### config.mk
export PLATFORM = asap7
export DESIGN_NAME = approx_adder_err_eval
export DESIGN_NICKNAME = d
export VERILOG_FILES = /design/src/rtl/approx_adder_err_eval.sv
export SDC_FILE = /design/constraint.sdc
export NUM_CORES = 1
export LEC_CHECK = 0
export BUFFER_PORTS_ARGS = -buffer_cell BUFx2_ASAP7_75t_R
export CORE_MARGIN = 3
export CORE_UTILIZATION = 40
export CORNER = BC
export CTS_BUF_LIST = BUFx16f_ASAP7_75t_R
export CTS_CLUSTER_DIAMETER = 30
export DETAILED_ROUTE_END_ITERATION = 6
export PLACE_DENSITY_LB_ADDON = 0.05
export SYNTH_ARGS = -nofsm -noshare
export SYNTH_HDL_FRONTEND = slang
export SYNTH_SLANG_ARGS = --single-unit
### constraint.sdc
# times in ps, capacitances in fF
create_clock -name clk_i -period 475 [get_ports clk_i]
set_clock_uncertainty 5 [all_clocks]
set_input_delay 71.25 -clock clk_i [delete_from_list [all_inputs] [get_ports clk_i]]
set_output_delay 71.25 -clock clk_i [all_outputs]
set_load 0.5 [all_outputs]
### src/rtl/approx_adder_err_eval.sv
// Exhaustive operand sweep driver and error accumulator for a W-bit approximate adder.
// Optional worst-case operand capture (wce_a_o/wce_b_o) is enabled by ERR_EVAL_WCE_CAPTURE_EN.
module approx_adder_err_eval #(
  parameter int W       = 8,
  parameter int ACC_W   = 32,
  parameter int TIMEOUT = 255
) (
  input  logic             clk_i,
  input  logic             rst_i,
  input  logic             start_i,
  output logic [W-1:0]     op_a_o,
  output logic [W-1:0]     op_b_o,
  output logic             op_valid_o,
  input  logic [W:0]       res_i,
  input  logic             res_valid_i,
  output logic             busy_o,
  output logic             done_o,
  output logic             timeout_o,
  output logic [ACC_W-1:0] err_count_o,
  output logic [ACC_W-1:0] sum_abs_err_o,
`ifdef ERR_EVAL_WCE_CAPTURE_EN
  output logic [W-1:0]     wce_a_o,
  output logic [W-1:0]     wce_b_o,
`endif
  output logic [W:0]       max_abs_err_o
);

  localparam int TW = (TIMEOUT < 2) ? 1 : $clog2(TIMEOUT + 1);

  typedef enum logic [2:0] {S_IDLE, S_ISSUE, S_WAIT, S_ACC, S_DONE} state_t;

  state_t           state_q, state_d;
  logic [2*W-1:0]   cnt_q, cnt_d;
  logic [TW-1:0]    wait_q, wait_d;
  logic [W:0]       exact_q, exact_d;
  logic [W:0]       res_q, res_d;
  logic [ACC_W-1:0] err_q, err_d;
  logic [ACC_W-1:0] sum_q, sum_d;
  logic [W:0]       max_q, max_d;
  logic             done_q, done_d;
  logic             to_q, to_d;
`ifdef ERR_EVAL_WCE_CAPTURE_EN
  logic [W-1:0]     wce_a_q, wce_a_d;
  logic [W-1:0]     wce_b_q, wce_b_d;
`endif

  // Signed difference in W+2 bits, folded to an unsigned W+1-bit magnitude.
  logic [W+1:0]     diff, diff_neg;
  logic [W:0]       abs_d;
  logic [ACC_W:0]   sum_ext;

  assign diff     = {1'b0, res_q} - {1'b0, exact_q};
  assign diff_neg = -diff;
  assign abs_d    = diff[W+1] ? diff_neg[W:0] : diff[W:0];
  assign sum_ext  = {1'b0, sum_q} + (ACC_W+1)'(abs_d);

  always_comb begin
    state_d = state_q;
    cnt_d   = cnt_q;
    wait_d  = wait_q;
    exact_d = exact_q;
    res_d   = res_q;
    err_d   = err_q;
    sum_d   = sum_q;
    max_d   = max_q;
    done_d  = done_q;
    to_d    = to_q;
`ifdef ERR_EVAL_WCE_CAPTURE_EN
    wce_a_d = wce_a_q;
    wce_b_d = wce_b_q;
`endif
    case (state_q)
      S_IDLE, S_DONE: begin
        if (start_i) begin
          state_d = S_ISSUE;
          cnt_d   = '0;
          err_d   = '0;
          sum_d   = '0;
          max_d   = '0;
          done_d  = 1'b0;
          to_d    = 1'b0;
`ifdef ERR_EVAL_WCE_CAPTURE_EN
          wce_a_d = '0;
          wce_b_d = '0;
`endif
        end
      end
      S_ISSUE: begin
        exact_d = {1'b0, cnt_q[W-1:0]} + {1'b0, cnt_q[2*W-1:W]};
        wait_d  = '0;
        state_d = S_WAIT;
      end
      S_WAIT: begin
        if (res_valid_i) begin
          res_d   = res_i;
          state_d = S_ACC;
        end else if (wait_q == TW'(TIMEOUT - 1)) begin
          to_d    = 1'b1;
          done_d  = 1'b1;
          state_d = S_DONE;
        end else begin
          wait_d  = wait_q + 1'b1;
        end
      end
      S_ACC: begin
        if (abs_d != '0) err_d = err_q + 1'b1;
        sum_d = sum_ext[ACC_W] ? '1 : sum_ext[ACC_W-1:0];
        if (abs_d > max_q) begin
          max_d   = abs_d;
`ifdef ERR_EVAL_WCE_CAPTURE_EN
          wce_a_d = cnt_q[W-1:0];
          wce_b_d = cnt_q[2*W-1:W];
`endif
        end
        // The last pair ends the sweep; the counter is never wrapped back to 0.
        if (&cnt_q) begin
          done_d  = 1'b1;
          state_d = S_DONE;
        end else begin
          cnt_d   = cnt_q + 1'b1;
          state_d = S_ISSUE;
        end
      end
      default: state_d = S_IDLE;
    endcase
  end

  always_ff @(posedge clk_i or posedge rst_i) begin
    if (rst_i) begin
      state_q <= S_IDLE;
      cnt_q   <= '0;
      wait_q  <= '0;
      exact_q <= '0;
      res_q   <= '0;
      err_q   <= '0;
      sum_q   <= '0;
      max_q   <= '0;
      done_q  <= 1'b0;
      to_q    <= 1'b0;
`ifdef ERR_EVAL_WCE_CAPTURE_EN
      wce_a_q <= '0;
      wce_b_q <= '0;
`endif
    end else begin
      state_q <= state_d;
      cnt_q   <= cnt_d;
      wait_q  <= wait_d;
      exact_q <= exact_d;
      res_q   <= res_d;
      err_q   <= err_d;
      sum_q   <= sum_d;
      max_q   <= max_d;
      done_q  <= done_d;
      to_q    <= to_d;
`ifdef ERR_EVAL_WCE_CAPTURE_EN
      wce_a_q <= wce_a_d;
      wce_b_q <= wce_b_d;
`endif
    end
  end

  assign op_a_o        = cnt_q[W-1:0];
  assign op_b_o        = cnt_q[2*W-1:W];
  assign op_valid_o    = (state_q == S_ISSUE);
  assign busy_o        = (state_q == S_ISSUE) || (state_q == S_WAIT) || (state_q == S_ACC);
  assign done_o        = done_q;
  assign timeout_o     = to_q;
  assign err_count_o   = err_q;
  assign sum_abs_err_o = sum_q;
  assign max_abs_err_o = max_q;
`ifdef ERR_EVAL_WCE_CAPTURE_EN
  assign wce_a_o       = wce_a_q;
  assign wce_b_o       = wce_b_q;
`endif

endmodule

### asap7_excerpts/config.mk
# Some lines of asap7/config.mk
# The design's config.mk overrides what is set with ?=.
export DONT_USE_CELLS          = *x1p*_ASAP7* *xp*_ASAP7*
export DONT_USE_CELLS          += SDF* ICG*
export MIN_ROUTING_LAYER       ?= M2
export MIN_CLK_ROUTING_LAYER   ?= M4
export MAX_ROUTING_LAYER       ?= M7
### asap7_excerpts/tech.lef
# Some lines of asap7/lef/asap7_tech_1x_201209.lef
LAYER M2
  TYPE ROUTING ;
  DIRECTION HORIZONTAL ;
  WIDTH 0.018 ;
  PITCH 0.045 0.036 ;
END M2
LAYER M3
  TYPE ROUTING ;
  DIRECTION VERTICAL ;
  PITCH 0.036 ;
  WIDTH 0.018 ;
END M3
LAYER M4
  TYPE ROUTING ;
  DIRECTION HORIZONTAL ;
  PITCH 0.048 ;
  WIDTH 0.024 ;
END M4
LAYER M5
  TYPE ROUTING ;
  DIRECTION VERTICAL ;
  PITCH 0.048 ;
  WIDTH 0.024 ;
END M5
LAYER M6
  TYPE ROUTING ;
  DIRECTION HORIZONTAL ;
  PITCH 0.064 ;
  WIDTH 0.032 ;
END M6
LAYER M7
  TYPE ROUTING ;
  DIRECTION VERTICAL ;
  PITCH 0.064 ;
  WIDTH 0.032 ;
  TYPE ROUTING ;
  DIRECTION VERTICAL ;
END M7
# Some lines of asap7/lef/asap7sc7p5t_28_R_1x_220121a.lef
SITE asap7sc7p5t
  CLASS CORE ;
  SIZE 0.054 BY 0.270 ;
END asap7sc7p5t
### asap7_excerpts/setRC.tcl
# Some lines of asap7/setRC.tcl
# Resistance in kohm and capacitance in fF, per um of wire. Final timing uses extracted values instead.
set_layer_rc -layer M2 -resistance 4.62311E-02 -capacitance 1.84542E-01
set_layer_rc -layer M3 -resistance 3.63251E-02 -capacitance 1.53955E-01
set_layer_rc -layer M4 -resistance 2.03083E-02 -capacitance 1.89434E-01
set_layer_rc -layer M5 -resistance 1.93005E-02 -capacitance 1.71593E-01
set_layer_rc -layer M6 -resistance 1.18619E-02 -capacitance 1.76146E-01
set_layer_rc -layer M7 -resistance 1.25311E-02 -capacitance 1.47030E-01
set_wire_rc -signal -resistance 3.23151E-02 -capacitance 1.73323E-01
set_wire_rc -clock -resistance 5.13971E-02 -capacitance 1.44549E-01
### asap7_excerpts/cells.lib
/* Excerpt of the cell library that the flow read, with its values unchanged. Cells: for some kinds
   of gate, the type with the most total area after synthesis (run 1). It also covers part of the
   worst setup path after layout (run 1). Some of that path's arcs have their delay table, with only
   the index points near the path's slews and loads. Of an arc's conditions, only those that set its
   delay on the path are kept. Further tables are examples, with their first few index points only.
   Units and nominal conditions, the same in each file, are given once. Everything else is left out.
   */
/* asap7/lib/NLDM/asap7sc7p5t_INVBUF_RVT_FF_nldm_220122.lib.gz */
library (asap7sc7p5t_INVBUF_RVT_FF_nldm_211120) {
  delay_model : table_lookup;
  capacitive_load_unit (1,ff);
  leakage_power_unit : "1pW";
  time_unit : "1ps";
  voltage_unit : "1V";
  nom_temperature : 0;
  nom_voltage : 0.77;
  operating_conditions (PVT_0P77V_0C) {
    process : 1;
    temperature : 0;
    voltage : 0.77;
  }
  lu_table_template (delay_template_7x7_x1) {
    variable_1 : input_net_transition;
    variable_2 : total_output_net_capacitance;
  }
  cell (BUFx3_ASAP7_75t_R) {
    area : 0.08748;
    pin (Y) {
      direction : output;
      function : "A";
      max_capacitance : 92.16;
      timing () {
        related_pin : "A";
        timing_sense : positive_unate;
        timing_type : combinational;
        cell_fall (delay_template_7x7_x1) {
          index_1 ("10, 20");
          index_2 ("11.52, 23.04");
          values ( \
            "22.91, 31.9999", \
            "26.0084, 35.091" \
          );
        }
      }
    }
    pin (A) {
      direction : input;
      capacitance : 0.693513;
    }
  }
  cell (INVx1_ASAP7_75t_R) {
    area : 0.04374;
    leakage_power () {
      value : 32.6162;
    }
    pin (Y) {
      direction : output;
      function : "!A";
      max_capacitance : 46.08;
    }
    pin (A) {
      direction : input;
      capacitance : 0.683716;
    }
  }
  cell (INVx2_ASAP7_75t_R) {
    area : 0.05832;
    pin (Y) {
      direction : output;
      function : "!A";
      max_capacitance : 92.16;
      timing () {
        related_pin : "A";
        timing_sense : negative_unate;
        timing_type : combinational;
        cell_rise (delay_template_7x7_x1) {
          index_1 ("10, 20, 40");
          index_2 ("1.44, 2.88");
          values ( \
            "6.27745, 8.52927", \
            "8.25895, 11.2629", \
            "10.978, 14.9511" \
          );
        }
      }
    }
    pin (A) {
      direction : input;
      capacitance : 1.32045;
    }
  }
}
/* asap7/lib/NLDM/asap7sc7p5t_SIMPLE_RVT_FF_nldm_211120.lib.gz */
library (asap7sc7p5t_SIMPLE_RVT_FF_nldm_250407) {
  lu_table_template (delay_template_7x7) {
    variable_1 : input_net_transition;
    variable_2 : total_output_net_capacitance;
  }
  power_lut_template (power_template_7x7) {
    variable_1 : input_transition_time;
    variable_2 : total_output_net_capacitance;
  }
  cell (AND2x2_ASAP7_75t_R) {
    area : 0.08748;
    pin (Y) {
      direction : output;
      function : "(A * B)";
      max_capacitance : 92.16;
      timing () {
        related_pin : "A";
        timing_sense : positive_unate;
        timing_type : combinational;
        cell_fall (delay_template_7x7) {
          index_1 ("20, 40");
          index_2 ("1.44, 2.88, 5.76, 11.52");
          values ( \
            "19.8157, 22.0731, 25.917, 32.9184", \
            "25.0816, 27.4386, 31.3662, 38.4146" \
          );
        }
      }
    }
    pin (A) {
      direction : input;
      capacitance : 0.565527;
    }
    pin (B) {
      direction : input;
      capacitance : 0.577011;
    }
  }
  cell (NAND2x1_ASAP7_75t_R) {
    area : 0.08748;
    cell_leakage_power : 73.0228;
    leakage_power () {
      value : 73.0228;
    }
    pin (Y) {
      direction : output;
      function : "(!A) + (!B)";
      max_capacitance : 46.08;
      timing () {
        related_pin : "B";
        timing_sense : negative_unate;
        timing_type : combinational;
        cell_fall (delay_template_7x7) {
          index_1 ("10, 20, 40");
          index_2 ("1.44, 2.88, 5.76");
          values ( \
            "8.04685, 11.0664, 16.9149", \
            "9.95867, 13.8238, 19.9753", \
            "12.2779, 17.3905, 25.3686" \
          );
        }
      }
    }
    pin (A) {
      direction : input;
      capacitance : 1.07898;
    }
    pin (B) {
      direction : input;
      capacitance : 1.08055;
    }
  }
  cell (OR3x1_ASAP7_75t_R) {
    area : 0.08748;
    cell_leakage_power : 72.8067;
    leakage_power () {
      value : 72.8067;
    }
    pin (Y) {
      direction : output;
      function : "(A) + (B) + (C)";
      max_capacitance : 46.08;
    }
    pin (A) {
      direction : input;
      capacitance : 0.653695;
    }
    pin (B) {
      direction : input;
      capacitance : 0.613187;
    }
    pin (C) {
      direction : input;
      capacitance : 0.646268;
    }
  }
  cell (XNOR2x2_ASAP7_75t_R) {
    area : 0.16038;
    cell_leakage_power : 154.365;
    leakage_power () {
      value : 154.365;
    }
    pin (Y) {
      direction : output;
      function : "(A * B) + (!A * !B)";
      max_capacitance : 92.16;
      internal_power () {
        related_pin : "B";
        rise_power (power_template_7x7) {
          index_1 ("5, 10");
          index_2 ("1.44, 2.88");
          values ( \
            "1.28126, 1.30148", \
            "1.26902, 1.28803" \
          );
        }
      }
    }
    pin (A) {
      direction : input;
      capacitance : 1.08224;
    }
    pin (B) {
      direction : input;
      capacitance : 1.01434;
    }
  }
  cell (XOR2x2_ASAP7_75t_R) {
    area : 0.16038;
    pin (Y) {
      direction : output;
      function : "(A * !B) + (!A * B)";
      max_capacitance : 92.16;
      timing () {
        related_pin : "B";
        timing_sense : positive_unate;
        timing_type : combinational;
        when : "!A";
        cell_fall (delay_template_7x7) {
          index_1 ("20, 40");
          index_2 ("2.88, 5.76");
          values ( \
            "24.8665, 29.104", \
            "28.8467, 33.1533" \
          );
        }
      }
    }
    pin (A) {
      direction : input;
      capacitance : 0.995826;
    }
    pin (B) {
      direction : input;
      capacitance : 1.08174;
    }
  }
}
/* asap7/lib/NLDM/asap7sc7p5t_SEQ_RVT_FF_nldm_220123.lib */
library (asap7sc7p5t_SEQ_RVT_FF_nldm_220123) {
  power_lut_template (passive_power_template_7x1) {
    variable_1 : input_transition_time;
  }
  cell (DFFASRHQNx1_ASAP7_75t_R) {
    area : 0.37908;
    leakage_power () {
      value : 190.671;
    }
    pin (QN) {
      direction : output;
      function : "IQN";
      max_capacitance : 46.08;
    }
    pin (CLK) {
      direction : input;
      capacitance : 0.503152;
      internal_power () {
        when : "(!D * !RESETN * !SETN * !QN)";
        rise_power (passive_power_template_7x1) {
          index_1 ("5, 10");
          values ( \
            "0.3345, 0.32966" \
          );
        }
      }
    }
    pin (D) {
      direction : input;
      capacitance : 0.623429;
    }
    pin (RESETN) {
      direction : input;
      capacitance : 0.802909;
    }
    pin (SETN) {
      direction : input;
      capacitance : 1.16446;
    }
    ff (IQN,IQNN) {
      clear : "!SETN";
      clocked_on : "CLK";
      next_state : "!D";
      preset : "!RESETN";
    }
  }
}
# Cells and area after synthesis (run 1), for the excerpt's cell types
# cell n area_um2
set synth_cell_usage {}
lappend synth_cell_usage {DFFASRHQNx1 120 45.490}
lappend synth_cell_usage {XNOR2x2 42 6.736}
lappend synth_cell_usage {INVx1 123 5.380}
lappend synth_cell_usage {NAND2x1 60 5.249}
lappend synth_cell_usage {OR3x1 54 4.724}
lappend synth_cell_usage {AND2x2 43 3.762}
lappend synth_cell_usage {XOR2x2 15 2.406}
lappend synth_cell_usage {INVx2 3 0.175}
lappend synth_cell_usage {{other types (39)} 411 46.248}
lappend synth_cell_usage {total 871 120.168}

# Slew, load and delay along the final worst setup path (run 1)
# Loads are pin plus wire capacitance. Wire resistance can move a delay away from a plain table lookup.
dict set report layout_launch {
  path_type {register to register}
  launch_clock_arrival_ps 46.6
}
# cell pins edges wire_delay_in_ps input_transition_ps load_fF cell_delay_ps t_out_ps
set layout_path_arcs {}
lappend layout_path_arcs {DFFASRHQNx1 {CLK -> QN} {rise -> fall} 0.0 9.0 3.50 49.9 96.4}
lappend layout_path_arcs {INVx2 {A -> Y} {fall -> rise} 0.3 30.8 2.29 11.7 108.5}
lappend layout_path_arcs {NAND2x1 {B -> Y} {rise -> fall} 0.2 14.4 1.78 9.6 118.3}
lappend layout_path_arcs {FAx1 {CI -> CON} {fall -> rise} 0.1 15.3 2.71 27.1 145.5}
lappend layout_path_arcs {INVx1 {A -> Y} {rise -> fall} 0.2 48.5 1.13 12.0 157.7}
lappend layout_path_arcs {MAJx2 {C -> Y} {fall -> fall} 0.1 15.4 1.27 21.8 179.6}
lappend layout_path_arcs {AO221x1 {B2 -> Y} {fall -> fall} 0.1 8.8 3.28 28.2 207.9}
lappend layout_path_arcs {AND2x2 {A -> Y} {fall -> fall} 0.4 22.1 2.10 21.4 229.6}
lappend layout_path_arcs {XOR2x2 {B -> Y} {fall -> rise} 0.1 9.2 5.55 31.7 261.4}
lappend layout_path_arcs {NOR3x1 {C -> Y} {rise -> fall} 0.2 21.4 2.93 20.0 281.7}
lappend layout_path_arcs {AO21x1 {A1 -> Y} {fall -> fall} 0.2 24.5 3.89 27.9 309.7}
lappend layout_path_arcs {XOR2x2 {B -> Y} {fall -> fall} 0.3 23.4 5.52 29.2 339.2}
lappend layout_path_arcs {OA21x2 {A2 -> Y} {fall -> fall} 0.2 19.4 0.80 20.0 359.4}
lappend layout_path_arcs {AO21x2 {B -> Y} {fall -> fall} 0.1 6.9 3.70 22.1 381.6}
lappend layout_path_arcs {BUFx3 {A -> Y} {fall -> fall} 0.3 14.1 11.66 23.7 405.6}
lappend layout_path_arcs {AND2x2 {A -> Y} {fall -> fall} 0.3 23.8 6.49 27.2 433.1}
lappend layout_path_arcs {OR4x1 {B -> Y} {fall -> fall} 1.4 21.3 0.55 26.4 460.8}
lappend layout_path_arcs {OA211x2 {B -> Y} {fall -> fall} 0.0 8.9 0.68 25.3 486.2}
dict set report layout_path_end {
  arrival_time_ps 486.2
  required_ps 509.2
  setup_slack_ps 23.0
}

==> metrics.txt, run 1 <==
die area around 540 µm²; worst-path fanout max 10; final hold vios 0; GRT Total Usage roughly 6.5%; Die Wd between 20 and 25 µm; DRT Pass-1 Iters 6; total power divided by cell area between 20000 and 25000 nW/µm²; WL M3 1.37 mm; period utilization a little over nine tenths; Peak Freq between 2000 and 2500 MHz; leading post-synthesis cells by cell area DFFASRHQNx1 (38%), XNOR2x2 (5.6%), INVx1 (4.5%); max_slew headroom 34.2%; sequential power share between 10 and 15%; P_sw between 1000 and 1500 µW; Switching Share between 40 and 50%; overall power 3350 µW; Avg Inst Size Synth about 0.14 µm²; Setup CP Type flip-flop to flip-flop; crit path DAT around 490 ps; worst-path cell chain INVx2, NAND2x1, FAx1, INVx1, MAJx2, AO221x1, AND2x2, XOR2x2, NOR3x1, AO21x1, XOR2x2, OA21x2, AO21x2, BUFx3, AND2x2, OR4x1, OA211x2; HP Class input port to flip-flop; Vias about 8700; Syn Std Cell Area about 120 µm²; M2 Wirelength 1.17 mm; Num Clock Sinks 120; max incr delay on CP 50 ps; CTS H-tree lvls 4; Leak Pwr 0.0777 µW; CTS tree built; internal power between 1500 and 2000 µW; ANT nets after route 0; Core Region ~300 µm²; Yosys cell types 47; Ys Warns 1; min Tclk post-route between 400 and 500 ps; post-synthesis sequential area ratio 37.9%; max cap viols 0; HPWL after DPL around 2.2 mm; clk root buf BUFx16f; global-route wire length before repair ~4.4 mm; WP data required 509 ps; post-CTS sizing 0; Iter 0 DRT Violations approximately 200; Rows 63; Crit-path slowest cell DFFASRHQNx1; TritonCTS buffer count 17; clock share of power 15.6%; number of global-route vias before repair just under 8000; share of cells above drive strength 1 between 30% and 40%; Yosys top cell area share 37.9%; DRT Wirelength between 2 and 3 mm; Post-CTS Setup Bufs 0; hold buffer count at CTS 0; post-synthesis register bit count 120; area growth from synthesis to layout 18.1%; prevailing post-synth register cell DFFASRHQNx1; measured slew at the worst slew-check pin 211 ps; Die Y between 20 and 25 µm; critical path capture point type flip-flop; RSZ-0062 raised after global routing false; setup TNS 0 ps; GPL Wtd Cong around 0.53; IO Port Bufs approximately 110; clock transition at the registers of the reported paths around 9 ps; combinational share of power between 70 and 80%; vias per cell a little over 7; pin count of the biggest net entering global routing 76; cell accounting for the most synthesized area DFFASRHQNx1; Mapped Cells a little under 900; GR Overflow Total 0; DR WL/cell about 2.3 µm; Clock Latency Late Sink a little under 50 ps; M4 Wirelength a little under 300 µm; final-stage net count 1123; final slew viol count 0; Critical Path Start Type flip-flop; antenna cells 0; worst vdd ir 0.00881 V; final routed DRC violation total 0; initial core utilization between 40 and 50%; I/O pin cnt ~110; run status finished clean; Final setup viols 0; ys async rst share 100%; Bufs on Longest Clock Path 2
==> routing by layer <==
layer  vias up  part of all wire (%)  track usage (%)
M7           -                     0                0
M6           0                     0                0
M5           0                   1.9             1.22
M4          72                    10             3.31
M3         415                    47             12.4
M2        4943                    41             14.5
M1        3305                     -                -
==> synthesized netlist by cell type, types with 7 or more instances <==
master	count
AO21x1	32
AOI21x1	13
AND5x1	7
AND2x2	43
BUFx2	19
OA211x2	24
XOR2x2	15
FAx1	9
INVx1	123
NOR2x1	21
AND3x1	51
OR5x1	11
OR3x1	54
OR4x1	27
NAND2x1	60
OR2x2	36
AND4x1	7
MAJx2	9
OA21x2	38
DFFASRHQNx1	120
OAI21x1	30
OAI22x1	10
XNOR2x2	42
==> worst max-delay path: cells and delay by family (launching register included) <==
kind	cells	cell delay (ps)
AO/OA/AOI/OAI	5	123
XOR/XNOR	2	61
adder cells (fa/ha/maj)	2	49
buffers and inverters	3	47
flip-flops	1	50
AND/OR/NAND/NOR	5	105
==> through the flow <==
step	cells	util (%)	hold WS, ps	instance area, µm²	worst slack [ps]
finish	1237	48.3	35.1	142	23.0
global route	1237	48.3	30.9	142	6.06
CTS	1237	48.3	30.3	142	22.4
detailed placement	1208	46.2	37.4	136	26.6
global placement	1208	46.2	37.8	136	29.4
floorplan	990	-	35.3	125	36.5
==> registers in the layout (all words and copies together) (netlist names) <==
register / count
sum_abs_err_o: 32
done_o: 1
max_abs_err_o: 9
exact_q: 9
timeout_o: 1
state_q: 3
cnt_q: 16
err_count_o: 32
res_q: 9
wait_q: 8
==> cells in the final DEF (no fill, tap or decap), types with 11 or more instances in the layout <==
| cell | count |
|---|---|
| NOR2x1 | 21 |
| OA211x2 | 24 |
| NAND2x1 | 59 |
| OR3x1 | 54 |
| BUFx2 | 105 |
| OR5x1 | 11 |
| OA21x2 | 38 |
| AOI21x1 | 13 |
| XNOR2x2 | 42 |
| OR4x1 | 27 |
| INVx1 | 124 |
| DFFASRHQNx1 | 120 |
| OR2x2 | 36 |
| TIEHIx1 | 120 |
| AND3x1 | 51 |
| AO21x1 | 32 |
| XOR2x2 | 15 |
| AND2x2 | 43 |
| BUFx16f | 17 |
| OAI21x1 | 30 |
==> worst paths after layout <==
path | slack (ps) | endpoint | startpoint | depth (start not counted)
worst max-delay path | 23 | sum_abs_err_o[27] | exact_q[0] | 17
worst min-delay path | 35 | res_q[0] | res_i[0] | 2
worst max register to register | 23 | sum_abs_err_o[27] | exact_q[0] | 17
worst min register to register | 38 | max_abs_err_o[0] | max_abs_err_o[0] | 1
max in group asynchronous | 332 | max_abs_err_o[1] | rst_i | 3
min in group asynchronous | 48 | err_count_o[23] | rst_i | 2
==> power by group through the flow <==
stage / logic, µW / clock network [µW] / registers (µW)
after global placement: 2380 / 0 / 458
after CTS: 2390 / 531 / 454
final: 2380 / 525 / 454
after global routing: 2490 / 547 / 460
after floorplan: 2170 / 0 / 446
after detailed placement: 2380 / 0 / 458
==> area by class of cell <==
type,count,area (µm²)
clock buffers,17,5.45
repair buffers,116,8.68
flip-flops and latches,120,45.5
fillers,1614,152
tie cells,120,5.25
multi-input cells,599,66.9
well taps,126,3.67
clock inverters,12,0.787
inverters,127,5.67
==> cell families after synthesis <==
kind of cell | share of synthesized area (%)
AOI/OAI and AO/OA | 18.6
xor gates and xnor gates | 8.19
adders and majority gates | 2.51
buffers and inverters | 6.45
DFF | 37.9
other | 0.0364
and+or+nand+nor | 26.4
Power figures use the tool's default switching activity.
==> inputs of run 2 (changes only) <==
--- a/config.mk
+++ b/config.mk
@@ -12,7 +12,9 @@
 export CTS_BUF_LIST = BUFx16f_ASAP7_75t_R
 export CTS_CLUSTER_DIAMETER = 30
 export DETAILED_ROUTE_END_ITERATION = 6
-export PLACE_DENSITY_LB_ADDON = 0.05
+export HOLD_SLACK_MARGIN = 6.0
+export PLACE_DENSITY = 0.63
+export SLEW_MARGIN = 40
 export SYNTH_ARGS = -nofsm -noshare
 export SYNTH_HDL_FRONTEND = slang
 export SYNTH_SLANG_ARGS = --single-unit
==> metrics.txt, run 2 (synthesis results as in run 1) <==
final hold vios 0 (unchanged); final slew viol count 0 (unchanged); critical path capture point type flip-flop; Rows 63 (unchanged); r2r setup slk 15 ps (-8 ps); Fillers 1568 (-2.9%); antenna cells 0 (unchanged); clock transition at the registers of the reported paths 10 ps (about the same); worst-path fanout max 10 (unchanged); TritonCTS buffer count 17 (unchanged); CTS tree built; post-CTS sizing 0 (unchanged); vias per cell 7.12 (+0.86%); WP data required 509 ps (about the same); DRT Pass-1 Iters 3 (-3); max incr delay on CP 50 ps (about the same); RSZ-0062 raised after global routing false; pin count of the biggest net entering global routing 100 (+32%); max cap viols 0 (unchanged); min Tclk post-route 460 ps (+7.64 ps); worst-path cell chain INVx2, NAND2x1, FAx1, INVx1, MAJx2, AO221x1, AND2x2, XOR2x2, OA31x2, XOR2x2, XNOR2x2, AND3x1, AO21x2, BUFx3, AND2x2, OR4x1, OA211x2; Setup CP Type flip-flop to flip-flop; die area 544 µm² (unchanged); Critical Path Start Type flip-flop; commonest non-fill, non-tap cell in the layout INVx1; IO Port Bufs 105 (unchanged); worst vdd ir 0.00763 V (-13%); Vias 8846 (+1.3%); most frequent cells in the layout INVx1 (122), DFFASRHQNx1 (120), TIEHIx1 (120); HP Class input port to asynchronous set/reset pin; total power divided by cell area 23700 nW/µm² (+0.14%); Post-CTS Setup Bufs 0 (unchanged); Crit-path slowest cell DFFASRHQNx1; I/O pin cnt 106 (unchanged); initial core utilization 40.9% (unchanged); final-stage net count 1125 (+0.18%); Peak Freq 2180 MHz (-1.7%); placed inst area 136 µm² (about the same); share of cells above drive strength 1 35.0% (+0.47 points); run status finished clean; Iter 0 DRT Violations 202 (unchanged); GRT Total Usage 6.23% (-0.22 points); DR WL/cell 2.30 µm (-1.6%); Bufs on Longest Clock Path 2 (unchanged); GR Overflow Total 0 (unchanged); hold buffer count at CTS 0 (unchanged); ANT nets after route 0 (unchanged); global-route wire length before repair 4.33 mm (-2.3%); DRT Wirelength 2.86 mm (-1.2%); HPWL after DPL 2.18 mm (-2.1%); CTS H-tree lvls 4 (unchanged); Leak Pwr 0.0790 µW (+1.6%); GPL Wtd Cong 0.546 (+3.3%); Die Y 23.3 µm (unchanged); Die Wd 23.3 µm (unchanged); number of global-route vias before repair 7891 (-0.23%); fin area 144 µm² (+1.2%); setup TNS 0 ps (unchanged); measured slew at the worst slew-check pin 148 ps (-63.0 ps); Clock Latency Late Sink 53 ps (+4 ps); Num Clock Sinks 120 (unchanged); Final setup viols 0 (unchanged); Core Region 294 µm² (unchanged); clk root buf BUFx16f; final routed DRC violation total 0 (unchanged); period utilization 96.8% (+1.6 points); max_slew headroom 53.9% (+20 points); area growth from synthesis to layout 19.5%; crit path DAT 494 ps (+7 ps)
run 2: layout make-up:
cell class                      instances  area [µm²]  area share [%]
Inverter                              127        5.69            3.96
Clock buffer                           17        5.45            3.80
Timing Repair Buffer                  118        9.26            6.45
Sequential cell                       120        45.5            31.7
Tie cell                              120        5.25            3.66
Tap cell                              126        3.67            2.56
Clock inverter                         15        1.85            1.29
Multi-Input combinational cell        599        66.9            46.6
run 2: path summary, 6_finish.rpt:
| path | startpoint | endpoint | cells after the start |
|---|---|---|---|
| worst min-delay path | rst_i | err_count_o[23] | 2 |
| worst max register to register | exact_q[0] | sum_abs_err_o[27] | 17 |
| min in group clk_i | res_i[0] | res_q[0] | 2 |
| worst min register to register | max_abs_err_o[2] | max_abs_err_o[2] | 1 |
| max in group asynchronous | rst_i | sum_abs_err_o[9] | 3 |
| worst max-delay path | exact_q[0] | sum_abs_err_o[27] | 17 |
run 2: worst max-delay path, delay by kind of cell (launching register included):
| kind | cells | cell delay, ps |
|---|---|---|
| DFF | 1 | 50 |
| and+or+nand+nor | 5 | 96 |
| buffers and inverters | 3 | 48 |
| AOI/OAI and AO/OA | 4 | 99 |
| adders and majority gates | 2 | 49 |
| xor gates and xnor gates | 3 | 94 |
run 2: stage by stage:
stage                     instances  hold slack [ps]  power, µW  worst slack (ps)  utilization (%)
after floorplan                 990             35.3       2610              36.5                -
after global placement         1208             37.7       2830              30.2             46.1
after detailed placement       1208             38.4       2840              23.8             46.2
after CTS                      1240             29.6       3410              17.3             48.6
after global routing           1242             25.2       3520              2.33             48.9
final                          1242             25.7       3400              15.3             48.9
run 2: per-layer routing:
metal	global-route usage (%)	routed length [µm]	share of wire, %	vias to the layer above
M4	2.74	296	10	63
M3	12.0	1360	47	456
M1	-	-	-	3311
M6	0	0	0	0
M2	14.1	1120	39	5016
M5	1.46	79	2.8	0
M7	0	0	0	-
run 2: where the power goes:
group,switching (µW),internal (µW)
clock network,220,349
registers,92.2,361
logic,1190,1190
total,1500,1900
==> inputs of run 3 (changes only) <==
--- a/config.mk
+++ b/config.mk
@@ -11,6 +11,7 @@
 export CORNER = BC
 export CTS_BUF_LIST = BUFx16f_ASAP7_75t_R
 export CTS_CLUSTER_DIAMETER = 30
+export CTS_CLUSTER_SIZE = 10
 export DETAILED_ROUTE_END_ITERATION = 6
 export HOLD_SLACK_MARGIN = 6.0
 export PLACE_DENSITY = 0.63
==> constraint.sdc (replaced) <==
# times in ps, capacitances in fF
create_clock -name clk_i -period 475 [get_ports clk_i]
set_clock_uncertainty 5 [all_clocks]
set_input_delay 142.5 -clock clk_i [delete_from_list [all_inputs] [get_ports clk_i]]
set_output_delay 142.5 -clock clk_i [all_outputs]
set_load 0.5 [all_outputs]
==> metrics.txt, run 3 (synthesis results as in run 1) <==
min Tclk post-route 456 ps (-3.94 ps); I/O pin cnt 106 (unchanged); Worst Hold End max_abs_err_o[0]; max cap viols 0 (unchanged); Die Y 23.3 µm (unchanged); final-stage net count 1124 (-0.089%); r2r endpoint sum_abs_err_o[27]; CTS tree built; Rows 63 (unchanged); DR WL/cell 2.27 µm (-1.1%); max_slew headroom 51.1% (-2.7 points); Crit-path slowest cell DFFASRHQNx1; M2 Wirelength 1.12 mm (-0.62%); Setup CP Type flip-flop to flip-flop; WP data required 508 ps (about the same); fin area 143 µm² (-0.24%); Die Wd 23.3 µm (unchanged); GPL Wtd Cong 0.535 (-1.9%); Vias 8740 (-1.2%); antenna cells 0 (unchanged); clk root buf BUFx16f; M4 Wirelength 287 µm (-3.0%); DRT Pass-1 Iters 4 (+1); Peak Freq 2190 MHz (+0.87%); critical path capture point type flip-flop; hold-critical path depth 1; Final setup viols 0 (unchanged); RSZ-0062 raised after global routing false; total power divided by cell area 23700 nW/µm² (about the same); Fillers 1510 (-3.7%); Iter 0 DRT Violations 156 (-23%); Critical Path Start Type flip-flop; post-CTS sizing 0 (unchanged); Worst Reg-to-Reg Cells 17 (unchanged); WL M3 1.35 mm (-0.81%); most frequent cells in the layout INVx1 (122), DFFASRHQNx1 (120), TIEHIx1 (120); Post-CTS Setup Bufs 0 (unchanged); ANT nets after route 0 (unchanged); startpoint of the worst hold path max_abs_err_o[0]; TritonCTS buffer count 17 (unchanged); CTS H-tree lvls 4 (unchanged); Num Clock Sinks 120 (unchanged); placed inst area 136 µm² (about the same); Hold Slack 38.3 ps (+12.6 ps); final slew viol count 0 (unchanged); GRT Total Usage 6.21% (-0.016 points); Leak Pwr 0.0784 µW (-0.72%); number of global-route vias before repair 7925 (+0.43%); pin count of the biggest net entering global routing 95 (-5.0%); crit path DAT 489 ps (-4 ps); HPWL after DPL 2.18 mm (about the same); final hold vios 0 (unchanged); commonest non-fill, non-tap cell in the layout INVx1; DRT Wirelength 2.82 mm (-1.2%); initial core utilization 40.9% (unchanged); run status finished clean; delay-heaviest family, CP compound AO/OA/AOI/OAI gates; worst-path fanout max 10 (unchanged); HP Class flip-flop to flip-flop; IO Port Bufs 105 (unchanged); r2r setup slk 19 ps (+4 ps); period utilization 95.9% (-0.83 points); setup TNS 0 ps (unchanged); share of cells above drive strength 1 35.0% (-0.058 points); GR Overflow Total 0 (unchanged); clock transition at the registers of the reported paths 10 ps (about the same); die area 544 µm² (unchanged); Clock Latency Late Sink 48 ps (-5 ps); vias per cell 7.04 (-1.1%); final routed DRC violation total 0 (unchanged); Core Region 294 µm² (unchanged); hold buffer count at CTS 0 (unchanged); measured slew at the worst slew-check pin 156 ps (+8.76 ps); Bufs on Longest Clock Path 2 (unchanged); area growth from synthesis to layout 19.2%; worst vdd ir 0.00874 V (+15%); max incr delay on CP 51 ps (about the same); worst path bufs/invs 3 (unchanged); worst-path cell chain INVx2, NAND2x1, FAx1, INVx1, MAJx2, AO221x1, AND2x2, XOR2x2, NOR3x1, AO21x1, XOR2x2, OA21x2, AO21x2, BUFx3, AND2x2, OR4x1, OA211x2; Worst R2R Start exact_q[0]; global-route wire length before repair 4.33 mm (about the same)
-- run 3: cell types whose count changed in the layout (fill, tap and decap cells not counted), sizes merged --
| cell | previous run | this run |
|---|---|---|
| INV | 140 | 139 |
| BUF | 135 | 134 |
| CKINVDC | 2 | 3 |
-- run 3: worst max path at each step --
stage,startpoint,cells past startpoint,to,slack [ps]
after global routing,exact_q[0],17,sum_abs_err_o[27],3
after CTS,exact_q[0],17,sum_abs_err_o[27],17
after global placement,exact_q[0],17,sum_abs_err_o[27],30
final,exact_q[0],17,sum_abs_err_o[27],19
after detailed placement,exact_q[0],17,sum_abs_err_o[27],24
after floorplan,exact_q[0],15,err_count_o[31],37
-- run 3: worst register-to-register path, delay by kind of cell, from the launching register on --
family / cells / stage delay [ps]
flip-flops: 1 / 51
XOR/XNOR: 2 / 61
buffers and inverters: 3 / 49
adder cells (fa/ha/maj): 2 / 50
AO/OA/AOI/OAI: 5 / 125
AND/OR/NAND/NOR: 5 / 107
-- run 3: routing by layer --
| metal | GRT usage, % | share of wire (%) | vias up |
|---|---|---|---|
| M1 | - | - | 3310 |
| M2 | 14.2 | 40 | 4931 |
| M3 | 12.1 | 48 | 433 |
| M4 | 2.51 | 10 | 66 |
| M5 | 1.39 | 2.6 | 0 |
| M6 | 0 | 0 | 0 |
| M7 | 0 | 0 | - |
-- run 3: where the power goes --
group / switching, µW / internal [µW]
Sequential: 92.2 / 361
Clock: 217 / 347
Combinational: 1190 / 1190
Total: 1500 / 1890
-- run 3: stage by stage --
| stage | power (µW) | std cells | worst slack, ps | utilization, % |
|---|---|---|---|---|
| floorplan | 2610 | 990 | 36.5 | - |
| detailed placement | 2840 | 1209 | 23.9 | 46.2 |
| CTS | 3410 | 1241 | 17.2 | 48.7 |
| finish | 3390 | 1241 | 19.3 | 48.7 |
| global route | 3510 | 1241 | 2.94 | 48.7 |
| global placement | 2830 | 1209 | 30.1 | 46.2 |
-- run 3: layout make-up --
class	count	area [µm²]	share of cell area, %
clock buffers	17	5.45	3.81
clock inverters	15	2.01	1.40
inverters	127	5.67	3.96
multi-input cells	599	66.9	46.7
flip-flops and latches	120	45.5	31.8
well taps	126	3.67	2.56
tie cells	120	5.25	3.66
repair buffers	117	8.76	6.12
